<file path="src/rtl/mult_operand_feeder.sv">
// Operand FIFO + issue/wait/hold sequencer feeding a 16x16 multiplier; results return in order.
// Optional statistics ports (op_count, err_count) are enabled by defining MULT_FEEDER_STATS_EN.
module mult_operand_feeder #(
    parameter int DEPTH    = 4,
    parameter int MULT_LAT = 1,
    parameter int TIMEOUT  = 64
) (
    input  logic        clk,
    input  logic        rst,
    input  logic        op_valid,
    output logic        op_ready,
    input  logic [15:0] op_a,
    input  logic [15:0] op_b,
    output logic        mult_start,
    output logic [15:0] mult_a,
    output logic [15:0] mult_b,
    input  logic [31:0] mult_c,
    input  logic        mult_calculated,
    output logic        res_valid,
    input  logic        res_ready,
    output logic [31:0] res_data,
    output logic        res_err
`ifdef MULT_FEEDER_STATS_EN
    ,
    output logic [15:0] op_count,
    output logic [7:0]  err_count
`endif
);

    localparam int PTR_W  = $clog2(DEPTH);
    localparam int CNT_W  = $clog2(DEPTH + 1);
    localparam int WAIT_W = $clog2(TIMEOUT);
    localparam logic [CNT_W-1:0]  FULL_CNT  = CNT_W'(DEPTH);
    localparam logic [WAIT_W-1:0] WAIT_LAST = WAIT_W'(TIMEOUT - 1);
    localparam logic [WAIT_W-1:0] LAT_CNT   = WAIT_W'(MULT_LAT - 1);

    typedef enum logic [1:0] {S_IDLE, S_ISSUE, S_WAIT, S_HOLD} state_t;

    function automatic logic [7:0] sat_inc8(input logic [7:0] v);
        return (v == 8'hFF) ? v : v + 8'd1;
    endfunction

    logic [15:0]       r_fifo_a [DEPTH];
    logic [15:0]       r_fifo_b [DEPTH];
    logic [PTR_W-1:0]  r_wptr;
    logic [PTR_W-1:0]  r_rptr;
    logic [CNT_W-1:0]  r_count;
    state_t            r_state;
    state_t            w_state_nxt;
    logic [WAIT_W-1:0] r_wait_cnt;
    logic [15:0]       r_mult_a;
    logic [15:0]       r_mult_b;
    logic [31:0]       r_res_data;
    logic              r_res_err;

    logic w_full, w_empty, w_push, w_pop;
    logic w_load, w_start, w_capture, w_timeout, w_lat_ok;

    assign w_full  = (r_count == FULL_CNT);
    assign w_empty = (r_count == '0);
    assign w_push  = op_valid && !w_full;
    // r_wait_cnt is 0 in the first WAIT cycle, so cnt+1 cycles have elapsed since the start pulse
    assign w_lat_ok = (r_wait_cnt >= LAT_CNT);

    always_ff @(posedge clk) begin
        if (w_push) begin
            r_fifo_a[r_wptr] <= op_a;
            r_fifo_b[r_wptr] <= op_b;
        end
    end

    always_ff @(posedge clk) begin
        if (rst) begin
            r_wptr  <= '0;
            r_rptr  <= '0;
            r_count <= '0;
        end else begin
            if (w_push) r_wptr <= r_wptr + PTR_W'(1);
            if (w_pop)  r_rptr <= r_rptr + PTR_W'(1);
            case ({w_push, w_pop})
                2'b10:   r_count <= r_count + CNT_W'(1);
                2'b01:   r_count <= r_count - CNT_W'(1);
                default: r_count <= r_count;
            endcase
        end
    end

    always_comb begin
        w_state_nxt = r_state;
        w_load      = 1'b0;
        w_start     = 1'b0;
        w_pop       = 1'b0;
        w_capture   = 1'b0;
        w_timeout   = 1'b0;
        case (r_state)
            S_IDLE: begin
                // operands are latched here so they are already stable during the start pulse
                if (!w_empty) begin
                    w_load      = 1'b1;
                    w_state_nxt = S_ISSUE;
                end
            end
            S_ISSUE: begin
                w_start     = 1'b1;
                w_pop       = 1'b1;
                w_state_nxt = S_WAIT;
            end
            S_WAIT: begin
                if (w_lat_ok && mult_calculated) begin
                    w_capture   = 1'b1;
                    w_state_nxt = S_HOLD;
                end else if (r_wait_cnt == WAIT_LAST) begin
                    w_timeout   = 1'b1;
                    w_state_nxt = S_HOLD;
                end
            end
            S_HOLD: begin
                if (res_ready) w_state_nxt = S_IDLE;
            end
            default: w_state_nxt = S_IDLE;
        endcase
    end

    always_ff @(posedge clk) begin
        if (rst) begin
            r_state    <= S_IDLE;
            r_wait_cnt <= '0;
            r_mult_a   <= '0;
            r_mult_b   <= '0;
            r_res_data <= '0;
            r_res_err  <= 1'b0;
        end else begin
            r_state <= w_state_nxt;
            if (w_load) begin
                r_mult_a <= r_fifo_a[r_rptr];
                r_mult_b <= r_fifo_b[r_rptr];
            end
            if (r_state == S_ISSUE)
                r_wait_cnt <= '0;
            else if (r_state == S_WAIT)
                r_wait_cnt <= r_wait_cnt + WAIT_W'(1);
            if (w_capture) begin
                r_res_data <= mult_c;
                r_res_err  <= 1'b0;
            end else if (w_timeout) begin
                r_res_data <= '0;
                r_res_err  <= 1'b1;
            end
        end
    end

    assign op_ready   = !w_full;
    assign mult_start = w_start;
    assign mult_a     = r_mult_a;
    assign mult_b     = r_mult_b;
    assign res_valid  = (r_state == S_HOLD);
    assign res_data   = r_res_data;
    assign res_err    = r_res_err;

`ifdef MULT_FEEDER_STATS_EN
    logic [15:0] r_op_count;
    logic [7:0]  r_err_count;

    always_ff @(posedge clk) begin
        if (rst) begin
            r_op_count  <= '0;
            r_err_count <= '0;
        end else begin
            if ((r_state == S_HOLD) && res_ready && !r_res_err)
                r_op_count <= r_op_count + 16'd1;
            if (w_timeout)
                r_err_count <= sat_inc8(r_err_count);
        end
    end

    assign op_count  = r_op_count;
    assign err_count = r_err_count;
`endif

endmodule

</file>
<file path="config.mk">
export PLATFORM = ihp-sg13g2
export DESIGN_NAME = mult_operand_feeder
export DESIGN_NICKNAME = d
export VERILOG_FILES = /design/src/rtl/mult_operand_feeder.sv
export SDC_FILE = /design/constraint.sdc
export NUM_CORES = 1
export LEC_CHECK = 0
export ABC_AREA = 1
export ABC_CLOCK_PERIOD_IN_PS = 940
export BUFFER_PORTS_ARGS = -buffer_cell sg13g2_buf_2
export CORE_UTILIZATION = 52
export CTS_CLUSTER_SIZE = 7
export DETAILED_ROUTE_END_ITERATION = 6
export GPL_TIMING_DRIVEN = 0
export PLACE_DENSITY = 0.75
export SLEW_MARGIN = 0
export SYNTH_ARGS = -nofsm -noshare
export SYNTH_HDL_FRONTEND = slang
export SYNTH_SLANG_ARGS = --single-unit
</file>
<file path="constraint.sdc">
create_clock -name clk -period 0.94 [get_ports clk]
set_input_delay 0.094 -clock clk [delete_from_list [all_inputs] [get_ports clk]]
set_output_delay 0.094 -clock clk [all_outputs]
set_load 0.01 [all_outputs]
</file>
==> results of run 1 <==
## registers in the layout, indices dropped and copies added, names as in the netlist, 3 cells and up
register and count:
r_count 3, mult_b 16, mult_a 16, r_fifo_b 64, res_data 32, r_wait_cnt 6, r_fifo_a 64
## per-stage QoR
step,instance area (um^2),util
finish,27100,0.817
global route,27100,0.817
CTS,26000,0.782
detailed placement,20700,0.625
global placement,20200,0.610
floorplan,19000,-
## metal layers
layer   share of wire  up-vias  global-route usage
Metal1              -     4455                   -
Metal3           0.38      618               0.176
Metal5        0.00089        -                   0
Metal2           0.51     4676               0.347
Metal4          0.099        6              0.0126
## Yosys cell counts, drive strengths merged (2+ instances only)
cell type / n / area [um^2]
a21oi: 100 / 956
a22oi: 32 / 347
buf: 73 / 1010
dfrbpq: 208 / 10200
inv: 87 / 495
mux2: 32 / 581
nand2: 189 / 1390
nand2b: 34 / 308
nand3: 42 / 381
nor2: 25 / 196
nor2b: 2 / 18.1
nor3: 14 / 142
o21ai: 160 / 1450
## path summary, 6_finish.rpt
kind	startpoint	endpoint	slack [ns]	cells after the start
worst max-delay path	r_count[0]	r_fifo_a[3][2]	-0.26	10
worst min-delay path	op_b[11]	r_fifo_b[1][11]	0.04	3
worst max register to register	r_count[0]	r_fifo_a[3][2]	-0.26	10
worst min register to register	r_fifo_b[1][6]	r_fifo_b[1][6]	0.29	2
## power by group through the flow
stage / logic (uW) / registers (uW) / clock network (uW)
after detailed placement: 6970 / 17700 / 0
after global routing: 12200 / 18200 / 8900
after global placement: 6510 / 17600 / 0
after floorplan: 4430 / 17600 / 0
final: 11500 / 18100 / 8560
after CTS: 9220 / 17700 / 8470
## layout by cell type (no fill, tap or decap), types with 42 or more instances in the layout
cell	n
inv_1	77
tiehi	208
nand2_2	64
nand2_1	125
buf_1	69
a21oi_1	78
o21ai_1	160
buf_16	103
dfrbpq_1	201
buf_8	62
nand3_1	42
buf_2	147
## area by class of cell
cell class | count | area share
clock inverter | 1 | 0.000268
tie | 208 | 0.0557
clock buffer | 43 | 0.0619
multi-input combinational | 633 | 0.228
buffer | 69 | 0.0708
inverter | 87 | 0.0193
timing repair buffer | 316 | 0.188
sequential | 208 | 0.376
## logic make-up after synthesis
family                 Yosys count
multiplexers                    32
buffers and inverters          160
other                            1
AND/OR/NAND/NOR                308
flip-flops                     208
AO/OA/AOI/OAI                  292
XOR/XNOR                         1
## repair_timing
action | 4_1_cts | 5_1_grt
setup buffers | 58 | 35
hold endpoints to repair | 32 | 0
setup endpoints to repair | 200 | 210
gates resized for setup | 319 | 131
pin swaps | 36 | 56
hold buffers | 32 | 0
## critical path: stages, from the launching register on
cell      delay, ns
dfrbpq_2       0.19
nor2_2         0.05
nand2_2        0.05
nand2_2        0.09
nor2_2         0.11
nand2_2        0.09
buf_8          0.10
buf_16         0.08
buf_16         0.08
buf_16         0.08
o21ai_1        0.12
==> impl_metrics.tcl, run 1 <==
set metrics [dict create \
    critPathMaxFanout 8 \
    path_class "reg -> reg" \
    whs_ns 0.0426 \
    antenna_found_initial 0 \
    grtUsageTotal 0.129 \
    yosysSeqAreaShare 0.582 \
    start_util 0.528 \
    cts.sinks 208 \
    multi_input_area_mm2 0.00617 \
    fin_crit_sh 1.27 \
    fin_cells 1565 \
    num_rows 48 \
    place_inst 1413 \
    cts_made_buffers 39 \
    combPwrFrac 0.301 \
    drt_iter0_markers 873 \
    p_leak_uw 0.698 \
    antenna_cells 0 \
    seqCellArea_mm2 0.0102 \
    maxCapViolations 0 \
    metal2_length_um 26700 \
    cts_tree "done" \
    violations "setup timing" \
    grt_pass1_wl_um 69800 \
    drv_fanout 0 \
    grt_pass1_vias 9099 \
    root_buffer "buf_8" \
    synth_xor_area_frac 0.000829 \
    cts.path.max_buffers 3 \
    nWellTaps 0 \
    yosys.area_share.simple 0.140 \
    ys_seq_elements 208 \
    synthMuxAreaShare 0.0332 \
    rsz0062_at_grt "yes" \
    power_frac_clock 0.225 \
    setup_ws_ns -0.258 \
    required_ns 1.08 \
    start_kind "flop" \
    setup_viol 202 \
    routed_wl_um 51800 \
    power_switching_uw 9710 \
    fmax_mhz 835 \
    arrival_ns 1.34 \
    viasPerCell 6.23 \
    gp_congestion 0.486 \
    drt_drc_violations_left 0 \
    vias 9755 \
    synth_comb_area_leader "compound AO/OA/AOI/OAI gates" \
    power.density_mw_per_mm2 1400 \
    synth_cell_types 27 \
    status "complete, but fails checks" \
    wl_metal3_um 19900 \
    p_seq_frac 0.474 \
    synth_cells 1002 \
    critPathCaptureType "flop" \
    clkLatencyLatePin_ns 0.29 \
    die_w_um 218 \
    clkSlewWorstSetupHoldPaths_ns 0.02 \
    die-area_mm2 0.0477 \
    dr.pass1.iters 5 \
    n_fill_cell 1019 \
    drive_gt1_frac 0.289 \
    synth_area_per_cell_um2 17.5 \
    finalPower_uw 38100 \
    grt_max_degree 9 \
    synth-main-ff-cell "dfrbpq_1" \
    die_h_um 218 \
    post-place-ws_ns -0.735 \
    p_int_uw 28400 \
    yosysWarnings 1 \
    dpl.hpwl_um 28600 \
    core_area_mm2 0.0332 \
    hold_viol_final 0 \
    synth_compound_area_frac 0.157 \
    area_growth_pct 54.9 \
    hold_class "in -> reg" \
    skew_ns 0.00611 \
    pin_count 137 \
    port-buffer-count 135 \
    maxSlewViolCount 0 \
    finalCriticalPeriod_ns 1.20 \
    peakVddDrop_v 0.0627 \
    p_sw_frac 0.255 \
    netlist_area_mm2 0.0175 \
    maxSlewHeadroom 0.881 \
    setup_tns_ns -31.38 \
    ant_nets 0 \
    nets 1631 \
    overflow 0 \
    h-tree-depth 3 \
    tightest_slew_ns 0.297 \
    metal4_length_um 5150 \
    post_drt_wl_per_cell_um 33.1 \
]
No activity file was read; power rests on OpenSTA's default activity.
==> inputs of run 2 (changes only) <==
==> constraint.sdc (replaced) <==
create_clock -name clk -period 0.94 [get_ports clk]
set_input_delay 0 -clock clk [delete_from_list [all_inputs] [get_ports clk]]
set_output_delay 0 -clock clk [all_outputs]
set_load 0.01 [all_outputs]
==> run 2 against run 1 <==
  * The flow still finishes with violations (setup timing)
  * Sequential share of layout area shrank 0.11 points
  * Global-route usage rose by 0.47 points
  * Register-to-register slack got worse by 0.06 ns
  * Clock-buffer cell count is the same
  * Routed wire length is 4.5% higher
==> impl_metrics.tcl, run 2 (synthesized netlist as in run 1, its figures left out) <==
set metrics [dict create \
    r2r_end "mult_b[1]" \
    fin_crit_sh 1.34 \
    root_buffer "buf_8" \
    clkSlewWorstSetupHoldPaths_ns 0.02 \
    crit_end "mult_b[1]" \
    pin_count 137 \
    h-tree-depth 3 \
    gp_congestion 0.486 \
    final_cell_area_mm2 0.0272 \
    grt_max_degree 9 \
    cts.path.max_buffers 3 \
    grt_pass1_wl_um 72300 \
    rr_worst_depth 10 \
    path_class "reg -> reg" \
    maxCapViolations 0 \
    hold_viol_final 0 \
    drive_gt1_frac 0.276 \
    critPathMaxFanout 8 \
    crit_top_cell "buf_8" \
    crit_slowest_cell "dfrbpq_2" \
    antenna_found_initial 0 \
    wl_metal3_um 21200 \
    vias 10000 \
    highest_layer "Metal5" \
    cts.sinks 208 \
    violations "setup timing" \
    maxSlewHeadroom 0.888 \
    r2r-start "r_count[0]" \
    ant_nets 0 \
    num_rows 48 \
    dpl-instance-area_mm2 0.0207 \
    die_w_um 218 \
    dpl.hpwl_um 28600 \
    nets 1656 \
    drv_fanout 0 \
    start_kind "flop" \
    setup_viol 202 \
    required_ns 1.09 \
    tightest_slew_ns 0.280 \
    setup_ws_ns -0.316 \
    final_common_cell "tiehi" \
    core_area_mm2 0.0332 \
    final_util 0.819 \
    viasPerCell 6.29 \
    finalCriticalPeriod_ns 1.26 \
    skew_ns 0.00465 \
    layout_common_cells "208 x tiehi, 203 x dfrbpq_1, 163 x buf_2" \
    die-area_mm2 0.0477 \
    metal4_length_um 5860 \
    nWellTaps 0 \
    metal2_length_um 27000 \
    post_drt_wl_per_cell_um 34.0 \
    port-buffer-count 135 \
    fmax_mhz 796 \
    grt_pass1_vias 9332 \
    die_h_um 218 \
    cts_tree "done" \
    path_cells "nor2_2 > buf_1 > nand2_2 > and3_1 > buf_4 > buf_8 > buf_8 > buf_8 > o21ai_1 > a21oi_1" \
    drt_drc_violations_left 0 \
    reg2reg_slack_ns -0.32 \
    maxSlewViolCount 0 \
    start_util 0.528 \
    power.density_mw_per_mm2 1360 \
    rsz0062_at_grt "yes" \
    critPathCaptureType "flop" \
    area_growth_pct 55.3 \
    drt_iter0_markers 910 \
    startpoint "r_count[0]" \
    peakVddDrop_v 0.0679 \
    arrival_ns 1.41 \
    setup_tns_ns -35.37 \
    grtUsageTotal 0.133 \
    cts_made_buffers 39 \
    p_leak_uw 0.687 \
    antenna_cells 0 \
    dr.pass1.iters 5 \
    clkLatencyLatePin_ns 0.29 \
    hold_class "in -> reg" \
    status "complete, but fails checks" \
    cp_slowest_stage_delay_ns 0.19 \
    routed_wl_um 54100 \
    overflow 0 \
]
run 2: per-layer routing:
metal   vias to the layer above  global-route usage
Metal1                     4487                   -
Metal2                     4816               0.360
Metal3                      698               0.183
Metal4                        8              0.0113
Metal5                        -                   0
run 2: critical path, delay by kind of cell (launching register included):
kind                   cells  cell delay (ns)
AO/OA/AOI/OAI              2             0.22
buffers and inverters      5             0.47
flip-flops                 1             0.19
AND/OR/NAND/NOR            3             0.24
run 2: stage by stage:
step	hold WS [ns]	setup slack, ns	instances	total power, uW
global placement	0.181	-0.208	1344	24100
floorplan	0.114	0.00480	1209	22000
global route	0.0395	-0.394	1590	38100
detailed placement	0.183	-0.735	1413	24700
finish	0.0518	-0.316	1590	36900
CTS	-0.0585	-0.202	1573	35300
run 2: final cells by class:
| type | instances | area, um^2 |
|---|---|---|
| Buffer | 67 | 1700 |
| Clock buffer | 43 | 1680 |
| Clock inverter | 1 | 7.26 |
| Fill cell | 1043 | 5990 |
| Inverter | 87 | 524 |
| Multi-Input combinational cell | 633 | 6130 |
| Sequential cell | 208 | 10200 |
| Tie cell | 208 | 1510 |
| Timing Repair Buffer | 343 | 5440 |
run 2: worst min-delay path by stage:
| stage | startpoint | depth (start not counted) | slack [ns] | to |
|---|---|---|---|---|
| floorplan | mult_c[0] | 2 | 0.11 | res_data[0] |
| global placement | mult_c[13] | 3 | 0.18 | res_data[13] |
| detailed placement | mult_c[4] | 3 | 0.18 | res_data[4] |
| CTS | op_a[2] | 3 | -0.06 | r_fifo_a[0][2] |
| global route | op_valid | 4 | 0.04 | r_count[2] |
| finish | op_valid | 4 | 0.05 | r_count[2] |
run 2: power breakdown:
| group | internal (uW) | total [uW] | switching [uW] |
|---|---|---|---|
| Sequential | 16600 | 18000 | 1430 |
| Clock | 5670 | 8570 | 2900 |
| Combinational | 5040 | 10300 | 5240 |
run 2: what timing repair did:
| item | 4_1_cts | 5_1_grt |
|---|---|---|
| pin swaps | 35 | 37 |
| hold buffers | 66 | 1 |
| hold endpoints to repair | 160 | 4 |
| setup endpoints to repair | 200 | 207 |
| resized for setup | 315 | 83 |
| setup buffers | 58 | 30 |
==> inputs of run 3 (changes only) <==
CORE_MARGIN = 35   (was not set)
CORE_UTILIZATION = 48   (was 52)
PLACE_DENSITY = 0.7   (was 0.75)
==> run 3 against run 2 <==
  * The flow still finishes with violations (setup timing)
  * Largest power group unchanged
  * Die area is 43% higher
  * Fmax is 4.1% higher
  * Worst setup slack better by 0.049 ns
  * Global-route usage is 4.1 points lower
  * Sequential cell count stayed put
  * Critical path type unchanged
  * Largest cell class unchanged
  * Routed wire length is 0.67% higher
==> impl_metrics.tcl, run 3 (synthesized netlist as in run 1, its figures left out) <==
set metrics [dict create \
    status "complete, but fails checks" \
    violations "setup timing" \
    port-buffer-count 135 \
    start_kind "flop" \
    antenna_found_initial 0 \
    tightest_slew_ns 0.284 \
    nWellTaps 0 \
    n_fill_cell 1202 \
    path_buf_inv 5 \
    path_class "reg -> reg" \
    layout_common_cells "208 x tiehi, 201 x dfrbpq_1, 160 x o21ai_1" \
    h-tree-depth 3 \
    metal2_length_um 28000 \
    maxSlewViolCount 0 \
    cts_made_buffers 39 \
    pin_count 137 \
    maxSlewHeadroom 0.887 \
    final_cell_area_mm2 0.0279 \
    overflow 0 \
    ant_nets 0 \
    grt_pass1_wl_um 72900 \
    critPathCaptureType "flop" \
    dr.pass1.iters 4 \
    drive_gt1_frac 0.288 \
    fin_cells 1598 \
    skew_ns 0.00848 \
    area_growth_pct 59.1 \
    setup_tns_ns -33.11 \
    drt_iter0_markers 730 \
    path_cells "nor2_2 > nand2_2 > nand2_2 > inv_4 > nand3_1 > buf_8 > buf_16 > buf_16 > buf_16 > o21ai_1" \
    nets 1664 \
    clkSlewWorstSetupHoldPaths_ns 0.03 \
    cp_slowest_stage_delay_ns 0.19 \
    post_drt_wl_per_cell_um 34.1 \
    rsz0062_at_grt "yes" \
    critPathMaxFanout 8 \
    finalCriticalPeriod_ns 1.21 \
    num_rows 49 \
    die_h_um 261 \
    metal4_length_um 4470 \
    maxCapViolations 0 \
    dpl-instance-area_mm2 0.0207 \
    grtUsageTotal 0.0928 \
    clkLatencyLatePin_ns 0.29 \
    grt_pass1_vias 9291 \
    cts_tree "done" \
    place_inst 1413 \
    root_buffer "buf_8" \
    setup_ws_ns -0.267 \
    peakVddDrop_v 0.0199 \
    die-area_mm2 0.0681 \
    cts.sinks 208 \
    routed_wl_um 54500 \
    final_common_cell "tiehi" \
    start_util 0.496 \
    crit_top_cell "buf_16" \
    setup_viol 195 \
    grt_max_degree 9 \
    required_ns 1.08 \
    die_w_um 261 \
    fin_crit_sh 1.28 \
    wl_metal3_um 21900 \
    p_leak_uw 0.791 \
    vias 9804 \
    dpl.hpwl_um 31200 \
    drv_fanout 0 \
    antenna_cells 0 \
    hold_class "in -> reg" \
    crit_slowest_cell "dfrbpq_2" \
    fmax_mhz 828 \
    core_area_mm2 0.0353 \
    cts.path.max_buffers 3 \
    arrival_ns 1.35 \
    viasPerCell 6.14 \
    power.density_mw_per_mm2 1380 \
    critical_path.top_delay_family "buffers and inverters" \
    gp_congestion 0.594 \
    hold_viol_final 0 \
    drt_drc_violations_left 0 \
]
==> run 3: cell types whose count changed in the layout (fill, tap and decap cells not counted), moves of 2 or more <==
| cell | before | now |
|---|---|---|
| a21oi_1 | 85 | 77 |
| a21oi_2 | 15 | 23 |
| nor2_2 | 13 | 9 |
| buf_2 | 163 | 159 |
| buf_16 | 98 | 109 |
| buf_8 | 47 | 59 |
| dfrbpq_1 | 203 | 201 |
| buf_1 | 60 | 55 |
| buf_4 | 18 | 13 |
| nor2_1 | 12 | 16 |
| dfrbpq_2 | 5 | 7 |
==> run 3: worst register-to-register path: stages, from the launching register on <==
cell      delay (ns)
dfrbpq_2        0.19
nor2_2          0.05
nand2_2         0.04
nand2_2         0.10
inv_4           0.05
nand3_1         0.13
buf_8           0.12
buf_16          0.09
buf_16          0.09
buf_16          0.08
o21ai_1         0.13
==> run 3: path summary, 6_finish.rpt <==
check	start	end	slack, ns	depth (start not counted)
worst max-delay path	r_count[0]	r_fifo_a[2][9]	-0.27	10
worst min-delay path	rst	res_data[5]	0.04	3
worst min register to register	r_fifo_b[3][10]	r_fifo_b[3][10]	0.28	2
worst max register to register	r_count[0]	r_fifo_a[2][9]	-0.27	10
==> run 3: area by class of cell <==
cell class,instances,area [um^2],share of cell area
buffer,64,1800,0.0646
sequential,208,10200,0.366
inverter,87,528,0.0190
tie,208,1510,0.0542
multi-input combinational,633,6160,0.221
clock buffer,43,1680,0.0603
timing repair buffer,354,5970,0.214
clock inverter,1,7.26,0.000261
==> run 3: per-stage QoR <==
step / util / power [uW] / setup WS [ns] / hold slack (ns)
2_1_floorplan: - / 22000 / 0.00480 / 0.114
3_5_place_dp: 0.588 / 24800 / -0.742 / 0.183
6_report: 0.789 / 38400 / -0.267 / 0.0396
4_1_cts: 0.760 / 36600 / -0.221 / -0.0525
3_3_place_gp: 0.573 / 24300 / -0.253 / 0.185
5_1_grt: 0.789 / 39600 / -0.340 / 0.0336
==> run 3: report_power, final <==
group	total, uW	switching, uW	internal (uW)
registers	18000	1360	16600
logic	11800	5440	6380
clock network	8610	2940	5670
total	38400	9740	28600
==> run 3: timing repair <==
action,CTS,global route
gates resized for setup,342,128
endpoints found under the hold margin,161,4
setup buffers,77,32
pin swaps,49,76
hold buffers,65,1
setup endpoints to repair,198,208
==> run 3: per-layer routing <==
layer	up-vias	GRT usage	share of wire
Metal5	-	0	0.0015
Metal4	14	0.00533	0.082
Metal3	552	0.139	0.40
Metal2	4726	0.237	0.51
Metal1	4512	-	-
